### config.mk
export PLATFORM = ihp-sg13g2
export DESIGN_NAME = ext_bus_periph
export DESIGN_NICKNAME = d
export VERILOG_FILES = /design/src/rtl/ext_bus_pkg.sv /design/src/rtl/irq_edge_sync.sv /design/src/rtl/ext_bus_periph.sv
export SDC_FILE = /design/constraint.sdc
export NUM_CORES = 1
export LEC_CHECK = 0
export BUFFER_PORTS_ARGS = -buffer_cell sg13g2_buf_4
export CORE_MARGIN = 22
export CORE_UTILIZATION = 52
export CTS_CLUSTER_DIAMETER = 60
export DETAILED_ROUTE_END_ITERATION = 8
export PLACE_DENSITY_LB_ADDON = 0.12
export SETUP_SLACK_MARGIN = 0.2
export SLEW_MARGIN = 20
export SYNTH_ARGS = -nofsm -noshare
export SYNTH_HDL_FRONTEND = slang
export SYNTH_HIERARCHICAL = 1
export SYNTH_SLANG_ARGS = --single-unit
export TNS_END_PERCENT = 1
### constraint.sdc
create_clock -name clk_clk -period 1.2 [get_ports clk_clk]
set_clock_uncertainty 0.05 [all_clocks]
set_input_delay 0.06 -clock clk_clk [delete_from_list [all_inputs] [get_ports clk_clk]]
set_output_delay 0.06 -clock clk_clk [all_outputs]
set_load 0.05 [all_outputs]
### src/rtl/ext_bus_pkg.sv
// Shared definitions for the external-bus peripheral.
//   bus_state_e : transaction FSM states (IDLE, WAIT, ACK, DONE)
//   REG_*       : word indices of the fixed registers in the register map
//   WAIT_CNT_W  : width of the wait-state counter (holds 0..15)
package ext_bus_pkg;

    typedef enum logic [1:0] {
        ST_IDLE = 2'd0,
        ST_WAIT = 2'd1,
        ST_ACK  = 2'd2,
        ST_DONE = 2'd3
    } bus_state_e;

    localparam int REG_LED      = 0;
    localparam int REG_IRQ_STAT = 1;
    localparam int REG_IRQ_MASK = 2;
    localparam int REG_IRQ_RAW  = 3;
    localparam int REG_SCRATCH0 = 4;

    localparam int WAIT_CNT_W = 4;

endpackage

### src/rtl/irq_edge_sync.sv
// Two-flop synchroniser plus rising-edge detector for asynchronous event inputs.
// Ports:
//   clk      in   clock
//   rst_n    in   asynchronous active-low reset
//   async_in in   NUM_IRQ raw asynchronous event lines
//   sync_out out  NUM_IRQ synchronised levels
//   rise_out out  NUM_IRQ one-cycle pulses on a synchronised 0->1 transition
module irq_edge_sync
    import ext_bus_pkg::*;
#(
    parameter int NUM_IRQ = 4
) (
    input  logic               clk,
    input  logic               rst_n,
    input  logic [NUM_IRQ-1:0] async_in,
    output logic [NUM_IRQ-1:0] sync_out,
    output logic [NUM_IRQ-1:0] rise_out
);

    logic [NUM_IRQ-1:0] meta_q, meta_d;
    logic [NUM_IRQ-1:0] sync_q, sync_d;
    logic [NUM_IRQ-1:0] prev_q, prev_d;

    always_comb begin
        meta_d = async_in;
        sync_d = meta_q;
        // prev holds the synchronised level from the previous cycle for edge detection
        prev_d = sync_q;
    end

    always_ff @(posedge clk or negedge rst_n) begin
        if (!rst_n) begin
            meta_q <= '0;
            sync_q <= '0;
            prev_q <= '0;
        end else begin
            meta_q <= meta_d;
            sync_q <= sync_d;
            prev_q <= prev_d;
        end
    end

    assign sync_out = sync_q;
    assign rise_out = sync_q & ~prev_q;

endmodule

### src/rtl/ext_bus_periph.sv
// Wait-stated register slave on a simple enable/acknowledge bus, with an LED
// register, edge-triggered interrupt status/mask and scratch registers.
// Ports:
//   clk_clk, reset_reset_n    clock, asynchronous active-low reset
//   bus_enable, rw            transaction request (held to acknowledge), 1 = read
//   address, byte_enable      byte address and per-byte write strobes
//   write_data / read_data    write payload / registered read payload (0 outside ACK)
//   acknowledge               one-cycle completion pulse
//   irq                       registered OR of enabled interrupt status bits
//   irq_src                   asynchronous interrupt event inputs
//   led_out                   LED register drive
module ext_bus_periph
    import ext_bus_pkg::*;
#(
    parameter int DATA_W      = 16,
    parameter int ADDR_W      = 11,
    parameter int NUM_REGS    = 8,
    parameter int WAIT_STATES = 2,
    parameter int NUM_IRQ     = 4,
    parameter int LED_W       = 10
) (
    input  logic                  clk_clk,
    input  logic                  reset_reset_n,
    input  logic                  bus_enable,
    input  logic                  rw,
    input  logic [ADDR_W-1:0]     address,
    input  logic [DATA_W/8-1:0]   byte_enable,
    input  logic [DATA_W-1:0]     write_data,
    output logic [DATA_W-1:0]     read_data,
    output logic                  acknowledge,
    output logic                  irq,
    input  logic [NUM_IRQ-1:0]    irq_src,
    output logic [LED_W-1:0]      led_out
);

    localparam int BE_W    = DATA_W / 8;
    localparam int BSH     = $clog2(BE_W);
    localparam int IDX_W   = ADDR_W - BSH;
    localparam int NUM_SCR = NUM_REGS - REG_SCRATCH0;

    // Expand byte strobes into a bit mask covering the whole data word.
    function automatic logic [DATA_W-1:0] be_to_mask(input logic [BE_W-1:0] be);
        logic [DATA_W-1:0] m;
        m = '0;
        for (int b = 0; b < BE_W; b++) begin
            if (be[b]) m[b*8 +: 8] = 8'hFF;
        end
        return m;
    endfunction

    bus_state_e              state_q, state_d;
    logic [WAIT_CNT_W-1:0]   cnt_q, cnt_d;
    logic                    ack_q, ack_d;
    logic [DATA_W-1:0]       rdata_q, rdata_d;
    logic                    irq_q, irq_d;
    logic [LED_W-1:0]        led_q, led_d;
    logic [NUM_IRQ-1:0]      stat_q, stat_d;
    logic [NUM_IRQ-1:0]      mask_q, mask_d;
    logic [DATA_W-1:0]       scr_q [NUM_SCR];
    logic [DATA_W-1:0]       scr_d [NUM_SCR];

    logic                    accept;
    logic [NUM_IRQ-1:0]      irq_raw;
    logic [NUM_IRQ-1:0]      irq_rise;
    logic [IDX_W-1:0]        word_idx;
    logic                    addr_lsb_unused;
    int                      widx;
    logic [DATA_W-1:0]       be_mask;
    logic [DATA_W-1:0]       rd_cur;
    logic [DATA_W-1:0]       wr_word;
    logic                    do_wr;

    irq_edge_sync #(
        .NUM_IRQ (NUM_IRQ)
    ) u_irq_sync (
        .clk      (clk_clk),
        .rst_n    (reset_reset_n),
        .async_in (irq_src),
        .sync_out (irq_raw),
        .rise_out (irq_rise)
    );

    // Byte-offset bits inside a word carry no information for word-wide registers.
    assign word_idx        = address[ADDR_W-1:BSH];
    assign addr_lsb_unused = ^address[BSH-1:0];
    assign widx            = int'(word_idx);

    // Transaction FSM. accept marks the WAIT->ACK edge, at which the access is
    // performed so that register updates and read data line up with acknowledge.
    always_comb begin
        state_d = state_q;
        cnt_d   = cnt_q;
        accept  = 1'b0;
        unique case (state_q)
            ST_IDLE: begin
                if (bus_enable) begin
                    state_d = ST_WAIT;
                    cnt_d   = WAIT_CNT_W'(WAIT_STATES);
                end
            end
            ST_WAIT: begin
                if (!bus_enable) begin
                    // master withdrew the request: abort silently
                    state_d = ST_IDLE;
                    cnt_d   = '0;
                end else if (cnt_q == '0) begin
                    state_d = ST_ACK;
                    accept  = 1'b1;
                end else begin
                    cnt_d = cnt_q - WAIT_CNT_W'(1);
                end
            end
            ST_ACK: begin
                state_d = ST_DONE;
            end
            ST_DONE: begin
                // wait for the master to drop its request before re-arming
                if (!bus_enable) state_d = ST_IDLE;
            end
            default: begin
                state_d = ST_IDLE;
            end
        endcase
    end

    // Current value of the addressed register; indices with no register read 0.
    always_comb begin
        rd_cur = '0;
        if (widx == REG_LED) begin
            rd_cur[LED_W-1:0] = led_q;
        end else if (widx == REG_IRQ_STAT) begin
            rd_cur[NUM_IRQ-1:0] = stat_q;
        end else if (widx == REG_IRQ_MASK) begin
            rd_cur[NUM_IRQ-1:0] = mask_q;
        end else if (widx == REG_IRQ_RAW) begin
            rd_cur[NUM_IRQ-1:0] = irq_raw;
        end else begin
            for (int i = 0; i < NUM_SCR; i++) begin
                if (widx == REG_SCRATCH0 + i) rd_cur = scr_q[i];
            end
        end
    end

    // Register write path and interrupt status update.
    always_comb begin
        be_mask = be_to_mask(byte_enable);
        wr_word = (rd_cur & ~be_mask) | (write_data & be_mask);
        do_wr   = accept && !rw;
        led_d   = led_q;
        mask_d  = mask_q;
        scr_d   = scr_q;
        stat_d  = stat_q;
        if (do_wr) begin
            if (widx == REG_LED) begin
                led_d = wr_word[LED_W-1:0];
            end else if (widx == REG_IRQ_STAT) begin
                stat_d = stat_q & ~(write_data[NUM_IRQ-1:0] & be_mask[NUM_IRQ-1:0]);
            end else if (widx == REG_IRQ_MASK) begin
                mask_d = wr_word[NUM_IRQ-1:0];
            end else begin
                for (int i = 0; i < NUM_SCR; i++) begin
                    if (widx == REG_SCRATCH0 + i) scr_d[i] = wr_word;
                end
            end
        end
        // new edges are ORed in after the clear so a coincident set wins
        stat_d  = stat_d | irq_rise;
        ack_d   = accept;
        rdata_d = (accept && rw) ? rd_cur : '0;
        irq_d   = |(stat_q & mask_q);
    end

    always_ff @(posedge clk_clk or negedge reset_reset_n) begin
        if (!reset_reset_n) begin
            state_q <= ST_IDLE;
            cnt_q   <= '0;
            ack_q   <= 1'b0;
            rdata_q <= '0;
            irq_q   <= 1'b0;
            led_q   <= '0;
            stat_q  <= '0;
            mask_q  <= '0;
            for (int i = 0; i < NUM_SCR; i++) scr_q[i] <= '0;
        end else begin
            state_q <= state_d;
            cnt_q   <= cnt_d;
            ack_q   <= ack_d;
            rdata_q <= rdata_d;
            irq_q   <= irq_d;
            led_q   <= led_d;
            stat_q  <= stat_d;
            mask_q  <= mask_d;
            for (int i = 0; i < NUM_SCR; i++) scr_q[i] <= scr_d[i];
        end
    end

    assign read_data   = rdata_q;
    assign acknowledge = ack_q;
    assign irq         = irq_q;
    assign led_out     = led_q;

endmodule
Yosys cells after proc, flatten, opt, wreduce, memory -nomap -nowiden. Cells that the tools add are included.

Add/sub/neg operators: 1. Equal/unequal tests: 14. Muxes and demuxes: 30. Bitwise logic cells: 14. Reductions and logical operators: 16.

Operators with widths (count): 16-bit 2-to-1 mux (5); 10-bit by 4-bit == test with 1-bit output, second input constant (4); 12-bit 2-to-1 mux (3); 4-bit 2-to-1 mux (9); 16-bit bitwise AND (2); 32-bit logical NOT (1); 10-bit by 3-bit == test with 1-bit output, second input constant (2); 5-bit AND reduction (4); 4-bit bitwise AND (4); 8-bit 2-to-1 mux (2); 16-bit inverter (1); 16-bit bitwise OR (1); 10-bit by 2-bit == test with 1-bit output, second input constant (1); 10-bit 2-to-1 mux (1); 2-bit 2-to-1 mux (4); 4-bit inverter (2); 2-bit one-hot mux with 4 select lines (1); 4-bit one-hot mux with 2 select lines (1); 6-bit 2-to-1 mux (1); 3-bit != test, second input constant (2); 3-bit AND reduction (2); 2-bit == test, second input constant (2); 4-bit logical NOT (1); 2-bit != test, second input constant (2); other kinds (12) (17).

Flip-flop bits (word level): 118. Input bits: 37. Output and inout port bits: 28. Word-level logic and storage cells: 90.

Longest topological paths before layout. Gate-level depths: netlist of the first run.

Depth after elaboration: 11. Depth in mapped cells: 9. Gate-level depth less buffers: 5.

By module. Netlist of the first run, hierarchy kept.

Modules (own cells, without submodules): ext_bus_periph (times used 1, cells an instance 517, area an instance 9487.1 um2); irq_edge_sync (times used 1, cells an instance 16, area an instance 638.7 um2).

Worst setup path after synthesis of the first run. No wires, ideal clock.

Path kind: register to register. Start point: register cnt_q[2]. End point: register scr_q[4] in the netlist's numbering. Setup time: 0.131 ns. Arrival: 1.065 ns. Slack: -0.046 ns. Cell stages (with the launch flop): 7. Period minus slack after synthesis: 1.246 ns. Path through: dfrbpq_1 or4_1 nor4_2 nand4_1 buf_4 buf_16 o21ai_1.

Word-level cells in the longest chain between the ends: 6.

RTL lines: start: declaration (line ext_bus_periph.sv:52) `logic [WAIT_CNT_W-1:0] cnt_q, cnt_d;`; start signal: assignment (line ext_bus_periph.sv:186) `cnt_q <= cnt_d;`; 4-bit logical NOT (line ext_bus_periph.sv:106) `end else if (cnt_q == '0) begin`; 1-bit 2-to-1 mux (line ext_bus_periph.sv:106); 1-bit 2-to-1 mux (line ext_bus_periph.sv:102) `if (!bus_enable) begin`; 1-bit 2-to-1 mux (line ext_bus_periph.sv:94) `unique case (state_q)`; 1-bit logical AND (line ext_bus_periph.sv:148) `do_wr = accept && !rw;`; 5-bit AND reduction (no source line); end: declaration (line ext_bus_periph.sv:59) `logic [DATA_W-1:0] scr_q [NUM_SCR];`.

Every way passes these cells. A chain may end at the register's enable or synchronous reset.

Worst setup path in the final report of the first run.
Start point: register cnt_q[2]. End point: register scr_q[53] in the netlist's numbering.

Same word-level chain as after synthesis.

==> results of run 1 <==
cells by family (layout without fill, tap and decap cells):
kind of cell | Yosys count | in the layout
AO/OA/AOI/OAI | 130 | 130
buffers and inverters | 59 | 287
flip-flops | 118 | 118
multiplexers | 24 | 24
AND/OR/NAND/NOR | 202 | 202
power by group:
part	switching [uW]	total, uW	internal [uW]
Combinational	456	829	373
Sequential	29.8	5460	5430
Clock	1530	5500	3970
Total	2020	11800	9770
cells in the final DEF, fill, tap and decap left out, drive strengths merged:
cell type    netlist  layout
nor4               6       6
inv               18      28
nor3              19      19
dfrbpq           118     118
nand2b             9       9
nor2b              6       6
a221oi             3       3
nand3             17      17
dlygate4sd3        0      18
and3               1       1
or2                2       2
nand2             79      79
a21o               5       5
buf               41     241
mux4              13      13
or3                1       1
a21oi             41      41
mux2              11      11
a22oi             11      11
nand4              8       8
nor2              39      39
o21ai             70      70
or4                1       1
and4               5       5
and2               9       9
sequential cells by signal (all words and copies together), names as in the netlist:
name                 count
scr_q                   64
read_data               16
led_out                 10
cnt_q                    4
mask_q                   4
stat_q                   4
u_irq_sync/meta_q        4
u_irq_sync/prev_q        4
u_irq_sync/sync_out      4
state_q                  2
acknowledge              1
irq                      1
layout make-up:
| type | count | share of cell area (%) |
|---|---|---|
| Sequential cell | 118 | 41.6 |
| Multi-Input combinational cell | 356 | 27.3 |
| Timing Repair Buffer | 210 | 19.2 |
| Clock buffer | 49 | 10.8 |
| Inverter | 18 | 0.704 |
| Clock inverter | 10 | 0.391 |
tightest hold or removal path: stages:
cell	delay [ns]
buf_4	0.06
a21oi_1	0.14
o21ai_1	0.09
metrics by stage:
stage | utilization, % | total power [uW] | hold WS, ns | worst slack, ns
2_1_floorplan | - | 5890 | 0.0422 | -0.0461
3_3_place_gp | 62.7 | 6200 | 0.102 | -0.0761
3_5_place_dp | 62.7 | 6240 | 0.102 | -0.137
4_1_cts | 73.0 | 11800 | 0.00254 | -0.156
5_1_grt | 73.4 | 12100 | 0.0129 | -0.253
6_report | 73.4 | 11800 | 0.00930 | -0.133
per-layer routing:
metal	track usage [%]	up-vias	share of wire [%]
Metal1	-	2429	-
Metal4	0.254	0	3.8
Metal5	0	-	0
Metal2	21.8	2236	51
Metal3	14.2	121	45
final timing paths:
check | start | end | cells after the start
worst max-delay path | cnt_q[2] | scr_q[53] | 7
min in group asynchronous | reset_reset_n | scr_q[33] | 2
max in group asynchronous | reset_reset_n | read_data[9] | 4
worst max register to register | cnt_q[2] | scr_q[53] | 7
worst min-delay path | write_data[13] | scr_q[13] | 3
worst min register to register | u_irq_sync/meta_q[0] | u_irq_sync/sync_out[0] | 0
repair_timing:
action,4_1_cts,5_1_grt
setup endpoints to repair,99,101
gates resized for setup,20,18
hold buffers,18,0
pin swaps,10,9
hold endpoints to repair,51,0
cloned,0,0
==> results.json, run 1 <==
{
  "maxSlewHeadroom_pct": 87.6,
  "fillCellCount": 788,
  "power_leakage_uw": 0.446,
  "nNetsFinal": 790,
  "post-place-cells": 684,
  "netlist.area_leader.share_pct": 57.1,
  "drc_errors": 0,
  "postCtsSetupRepairBufs": 0,
  "path_class": "reg2reg",
  "hold_class": "in2reg",
  "pwr_density_cell_mw_per_mm2": 848,
  "drt_first_pass_iters": 4,
  "layout_min_cycle_time_ns": 1.33,
  "grt_pass1_wl_um": 33900,
  "die_y_um": 184,
  "die-area_mm2": 0.0337,
  "violations": "max-fanout violations, negative setup slack",
  "required_ns": 1.37,
  "globalplace.congestion": 0.501,
  "synthCells": 533,
  "grt_overflow": 0,
  "synth_compound_area_share_pct": 12.2,
  "setup_slack_ns": -0.133,
  "coreArea_mm2": 0.0189,
  "ys_ff_latch": 118,
  "io_buffers": 63,
  "syn_nets": 570,
  "worst-path-max-fanout": 8,
  "vias": 4786,
  "placed_area_mm2": 0.0119,
  "setup_viol": 76,
  "metal4WireLength_um": 827,
  "grt_max_degree": 17,
  "fin_tns_setup_ns": -5.46,
  "ctsLongestPathBuffers": 3,
  "die_w_um": 184,
  "ys_seq_area_share_pct": 57.1,
  "critPathLaunchType": "flop",
  "initial_core_util_pct": 53.5,
  "dp_hpwl_um": 15700,
  "antenna_found_initial": 0,
  "worst_pin_slew_ns": 0.312,
  "synthToLayoutAreaGrowth_pct": 37.4,
  "avgSynthCellArea_um2": 19.0,
  "path_cells": "or4_1 -> nor4_2 -> buf_8 -> nand3_1 -> buf_2 -> buf_8 -> o21ai_1",
  "fin_area_mm2": 0.0139,
  "grt_pass1_vias": 4905,
  "synth_comb_area_leader": "simple AND/OR/NAND/NOR gates",
  "seq_area_mm2": 0.00578,
  "drt-metal2-wl_um": 11200,
  "via_per_inst": 6.29,
  "clock_sinks": 118,
  "cp_slowest_cell": "or4_1",
  "syn-cell-area_mm2": 0.0101,
  "cts_root_buf": "buf_8",
  "ys_dominant_reg_cell": "dfrbpq_1",
  "io_pins": 65,
  "yosysTopAreaCell": "dfrbpq_1",
  "max_freq_mhz": 750,
  "finalCritPeriodShare_pct": 111,
  "row_count": 36,
  "cts_buffers": 49,
  "drv_cap": 0,
  "fanout_violations": 1,
  "crit_path_frequent_cell": "buf_8",
  "synth-warning-count": 4,
  "drv_slew": 0,
  "hold_violations": 0,
  "status": "complete, but fails checks",
  "ir_worst_vdd_mv": 9.40,
  "drive_above_1_share_pct": 27.3,
  "yosys-top-cells-area": "dfrbpq_1 (57%), o21ai_1 (6.3%), nand2_1 (5.6%)",
  "crit_buf_inv": 3,
  "num_tap_cells": 0,
  "muxShareOfSynthArea_pct": 6.86,
  "avgRoutedWirePerCell_um": 28.7,
  "cts_tree": "built",
  "wl_metal3_um": 9840,
  "ys_top_cells_by_count": "dfrbpq_1 (118), nand2_1 (78), o21ai_1 (70)",
  "post-synth-top-count-cell": "dfrbpq_1",
  "synth-xor-area-share_pct": 0,
  "yosys.area_share.simple_pct": 17.2,
  "cp.arrival_ns": 1.50,
  "rsz0062_at_grt": "yes",
  "wl_um": 21800,
  "h-tree-depth": 5,
  "slowest_delay_ns": 0.25,
  "clk_pin_slew_ns": 0.02,
  "diodes": 0,
  "fin_cells": 761,
  "clock_latency_ns": 0.37,
  "drt_iter0_drc": 232,
  "ant_nets": 0,
  "multi_input_area_mm2": 0.00380,
  "synth_cell_types": 33,
  "end_kind": "flop",
  "reg2reg_setup_slack_ns": -0.13,
  "cpLargestDelayFamily": "simple AND/OR/NAND/NOR gates",
  "track_usage_pct": 8.84
}
(Power assumes the default switching activity.)
==> run 2, diff against run 1 <==
--- a/config.mk
+++ b/config.mk
@@ -5,9 +5,10 @@
 export SDC_FILE = /design/constraint.sdc
 export NUM_CORES = 1
 export LEC_CHECK = 0
+export ABC_AREA = 1
 export BUFFER_PORTS_ARGS = -buffer_cell sg13g2_buf_4
 export CORE_MARGIN = 22
-export CORE_UTILIZATION = 52
+export CORE_UTILIZATION = 53
 export CTS_CLUSTER_DIAMETER = 60
 export DETAILED_ROUTE_END_ITERATION = 8
 export PLACE_DENSITY_LB_ADDON = 0.12
==> run 2 against run 1 <==
The flow still finishes with violations (max-fanout violations, negative setup slack). Global-route usage rose by 0.78 points. Via count is 16% higher. Worst setup slack better by 0.041 ns. Register-to-register slack improved by 0.04 ns. Sequential power is 1% lower. First-iteration DRC count grew 38%. Final cell count increased by 25%. Critical path depth increased by 5. Utilization grew 4.1 points. Wire length increased by 7.7%. Die area increased by 0.12%. Sequential share of layout area is 2.2 points lower.
==> results.json, run 2 <==
{
  "syn-cell-area_mm2": 0.0103,
  "reg2reg_setup_slack_ns": -0.09,
  "max_freq_mhz": 774,
  "grt_max_degree": 17,
  "post-route-util_pct": 77.6,
  "dp_hpwl_um": 16700,
  "end_kind": "flop",
  "io_pins": 65,
  "row_count": 36,
  "r2r-end": "scr_q[4]",
  "power_leakage_uw": 0.403,
  "diodes": 0,
  "initial_core_util_pct": 54.6,
  "ys_top_cells_by_count": "nand2_1 (194), dfrbpq_1 (118), nand3_1 (86)",
  "post-synth-top-count-cell": "nand2_1",
  "die_y_um": 184,
  "finalCritPeriodShare_pct": 108,
  "setup_slack_ns": -0.0922,
  "ir_worst_vdd_mv": 21.2,
  "synthCells": 662,
  "drv_slew": 0,
  "worst-path-max-fanout": 4,
  "fanout_violations": 1,
  "grt_pass1_vias": 5663,
  "layout_common_cells": "nand2_1 (176), dfrbpq_1 (115), buf_1 (103)",
  "cts_buffers": 49,
  "ff2ff_path_depth": 12,
  "yosys.area_share.simple_pct": 29.9,
  "die-area_mm2": 0.0337,
  "pwr_density_cell_mw_per_mm2": 799,
  "status": "complete, but fails checks",
  "avgRoutedWirePerCell_um": 24.7,
  "final_common_cell": "nand2_1",
  "ys_seq_area_share_pct": 55.9,
  "drive_above_1_share_pct": 26.2,
  "avgSynthCellArea_um2": 15.6,
  "synth-warning-count": 4,
  "synth_comb_area_leader": "simple AND/OR/NAND/NOR gates",
  "ant_nets": 0,
  "wl_um": 23500,
  "hold_class": "in2reg",
  "num_tap_cells": 0,
  "via_per_inst": 5.85,
  "rsz0062_at_grt": "yes",
  "worstSetupStartpoint": "cnt_q[0]",
  "drt_iter0_drc": 321,
  "maxSlewHeadroom_pct": 90.1,
  "drc_errors": 0,
  "clock_sinks": 118,
  "cp.arrival_ns": 1.49,
  "synth-xor-area-share_pct": 0.140,
  "die_w_um": 184,
  "track_usage_pct": 9.62,
  "synth_compound_area_share_pct": 6.28,
  "ctsLongestPathBuffers": 3,
  "cts_root_buf": "buf_8",
  "ys_ff_latch": 118,
  "vias": 5568,
  "syn_nets": 699,
  "yosysTopAreaCell": "dfrbpq_1",
  "synth_cell_types": 23,
  "drv_cap": 0,
  "antenna_found_initial": 0,
  "fin_tns_setup_ns": -3.33,
  "clk_pin_slew_ns": 0.02,
  "nNetsFinal": 980,
  "ys_dominant_reg_cell": "dfrbpq_1",
  "cts_tree": "built",
  "setup_viol": 68,
  "grt_overflow": 0,
  "muxShareOfSynthArea_pct": 0,
  "drt_first_pass_iters": 5,
  "worst_pin_slew_ns": 0.249,
  "layout_min_cycle_time_ns": 1.29,
  "synthToLayoutAreaGrowth_pct": 42.1,
  "h-tree-depth": 5,
  "path_class": "reg2reg",
  "yosys-top-cells-area": "dfrbpq_1 (56%), nand2_1 (14%), nand3_1 (7.5%)",
  "hold_violations": 0,
  "critPathLaunchType": "flop",
  "grt_pass1_wl_um": 37400,
  "clock_latency_ns": 0.37,
  "largest_register_ffs": 64,
  "io_buffers": 63,
  "largest_register": "scr_q",
  "coreArea_mm2": 0.0189,
  "crit_end": "scr_q[4]",
  "netlist.area_leader.share_pct": 55.9,
  "globalplace.congestion": 0.516,
  "violations": "max-fanout violations, negative setup slack",
  "required_ns": 1.39,
  "reg2reg_from": "cnt_q[0]"
}
==> run 2: worst min-delay path by stage <==
stage | startpoint | end | slack (ns) | depth (start not counted)
after global routing | write_data[5] | led_out[5] | 0.02 | 4
final | write_data[9] | scr_q[41] | 0.03 | 4
after detailed placement | irq_src[3] | u_irq_sync/meta_q[3] | 0.10 | 1
after floorplan | irq_src[0] | u_irq_sync/meta_q[0] | 0.04 | 0
after CTS | write_data[5] | led_out[5] | 0.002 | 4
after global placement | irq_src[1] | u_irq_sync/meta_q[1] | 0.10 | 1
==> run 2: metal layers <==
layer	GRT usage, %	wire [um]	share of wire (%)	vias to the layer above
Metal5	0	27	0.11	-
Metal4	0.455	1230	5.2	6
Metal3	14.9	10300	44	190
Metal2	24.2	11900	51	2569
Metal1	-	-	-	2803
==> run 2: metrics by stage <==
| stage | worst slack (ns) | area [um^2] | hold WS (ns) | instances | power, uW |
|---|---|---|---|---|---|
| CTS | -0.0759 | 14600 | 0.00176 | 950 | 11700 |
| finish | -0.0922 | 14700 | 0.0303 | 951 | 11700 |
| detailed placement | -0.220 | 12300 | 0.103 | 855 | 6030 |
| global route | -0.181 | 14700 | 0.0200 | 951 | 12000 |
| global placement | -0.194 | 12300 | 0.103 | 855 | 6020 |
| floorplan | -0.0152 | 10300 | 0.0422 | 662 | 5730 |
==> run 2: what timing repair did <==
item,4_1_cts,5_1_grt
pin swaps,13,12
setup endpoints to repair,99,101
hold buffers,23,0
setup buffers,13,1
endpoints found under the hold margin,57,0
gates resized for setup,48,14
==> run 2: final cells by class <==
type | instances | area (um^2)
clock buffer | 49 | 1500
clock inverter | 10 | 54.4
fill | 765 | 4250
inverter | 70 | 417
multi-input combinational | 449 | 3910
sequential | 118 | 5790
timing repair buffer | 255 | 3020
==> run 2: kinds of logic after synthesis <==
| logic type | after synthesis |
|---|---|
| AOI/OAI and AO/OA | 69 |
| xor gates and xnor gates | 1 |
| buffers and inverters | 95 |
| DFF | 118 |
| and+or+nand+nor | 379 |
==> run 2: power breakdown <==
part	internal, uW	switching, uW	total (uW)
clock network	3970	1570	5530
logic	364	440	804
registers	5370	28.7	5400
==> run 2: worst max-delay path: stages, from the launching register on <==
cell      delay, ns
dfrbpq_2       0.18
nor2_2         0.08
nand2_2        0.06
nor2_2         0.07
nand2_2        0.07
nor2_2         0.06
o21ai_1        0.06
buf_4          0.10
nor2_2         0.07
buf_2          0.12
buf_2          0.11
nand3_1        0.10
nand2_1        0.05
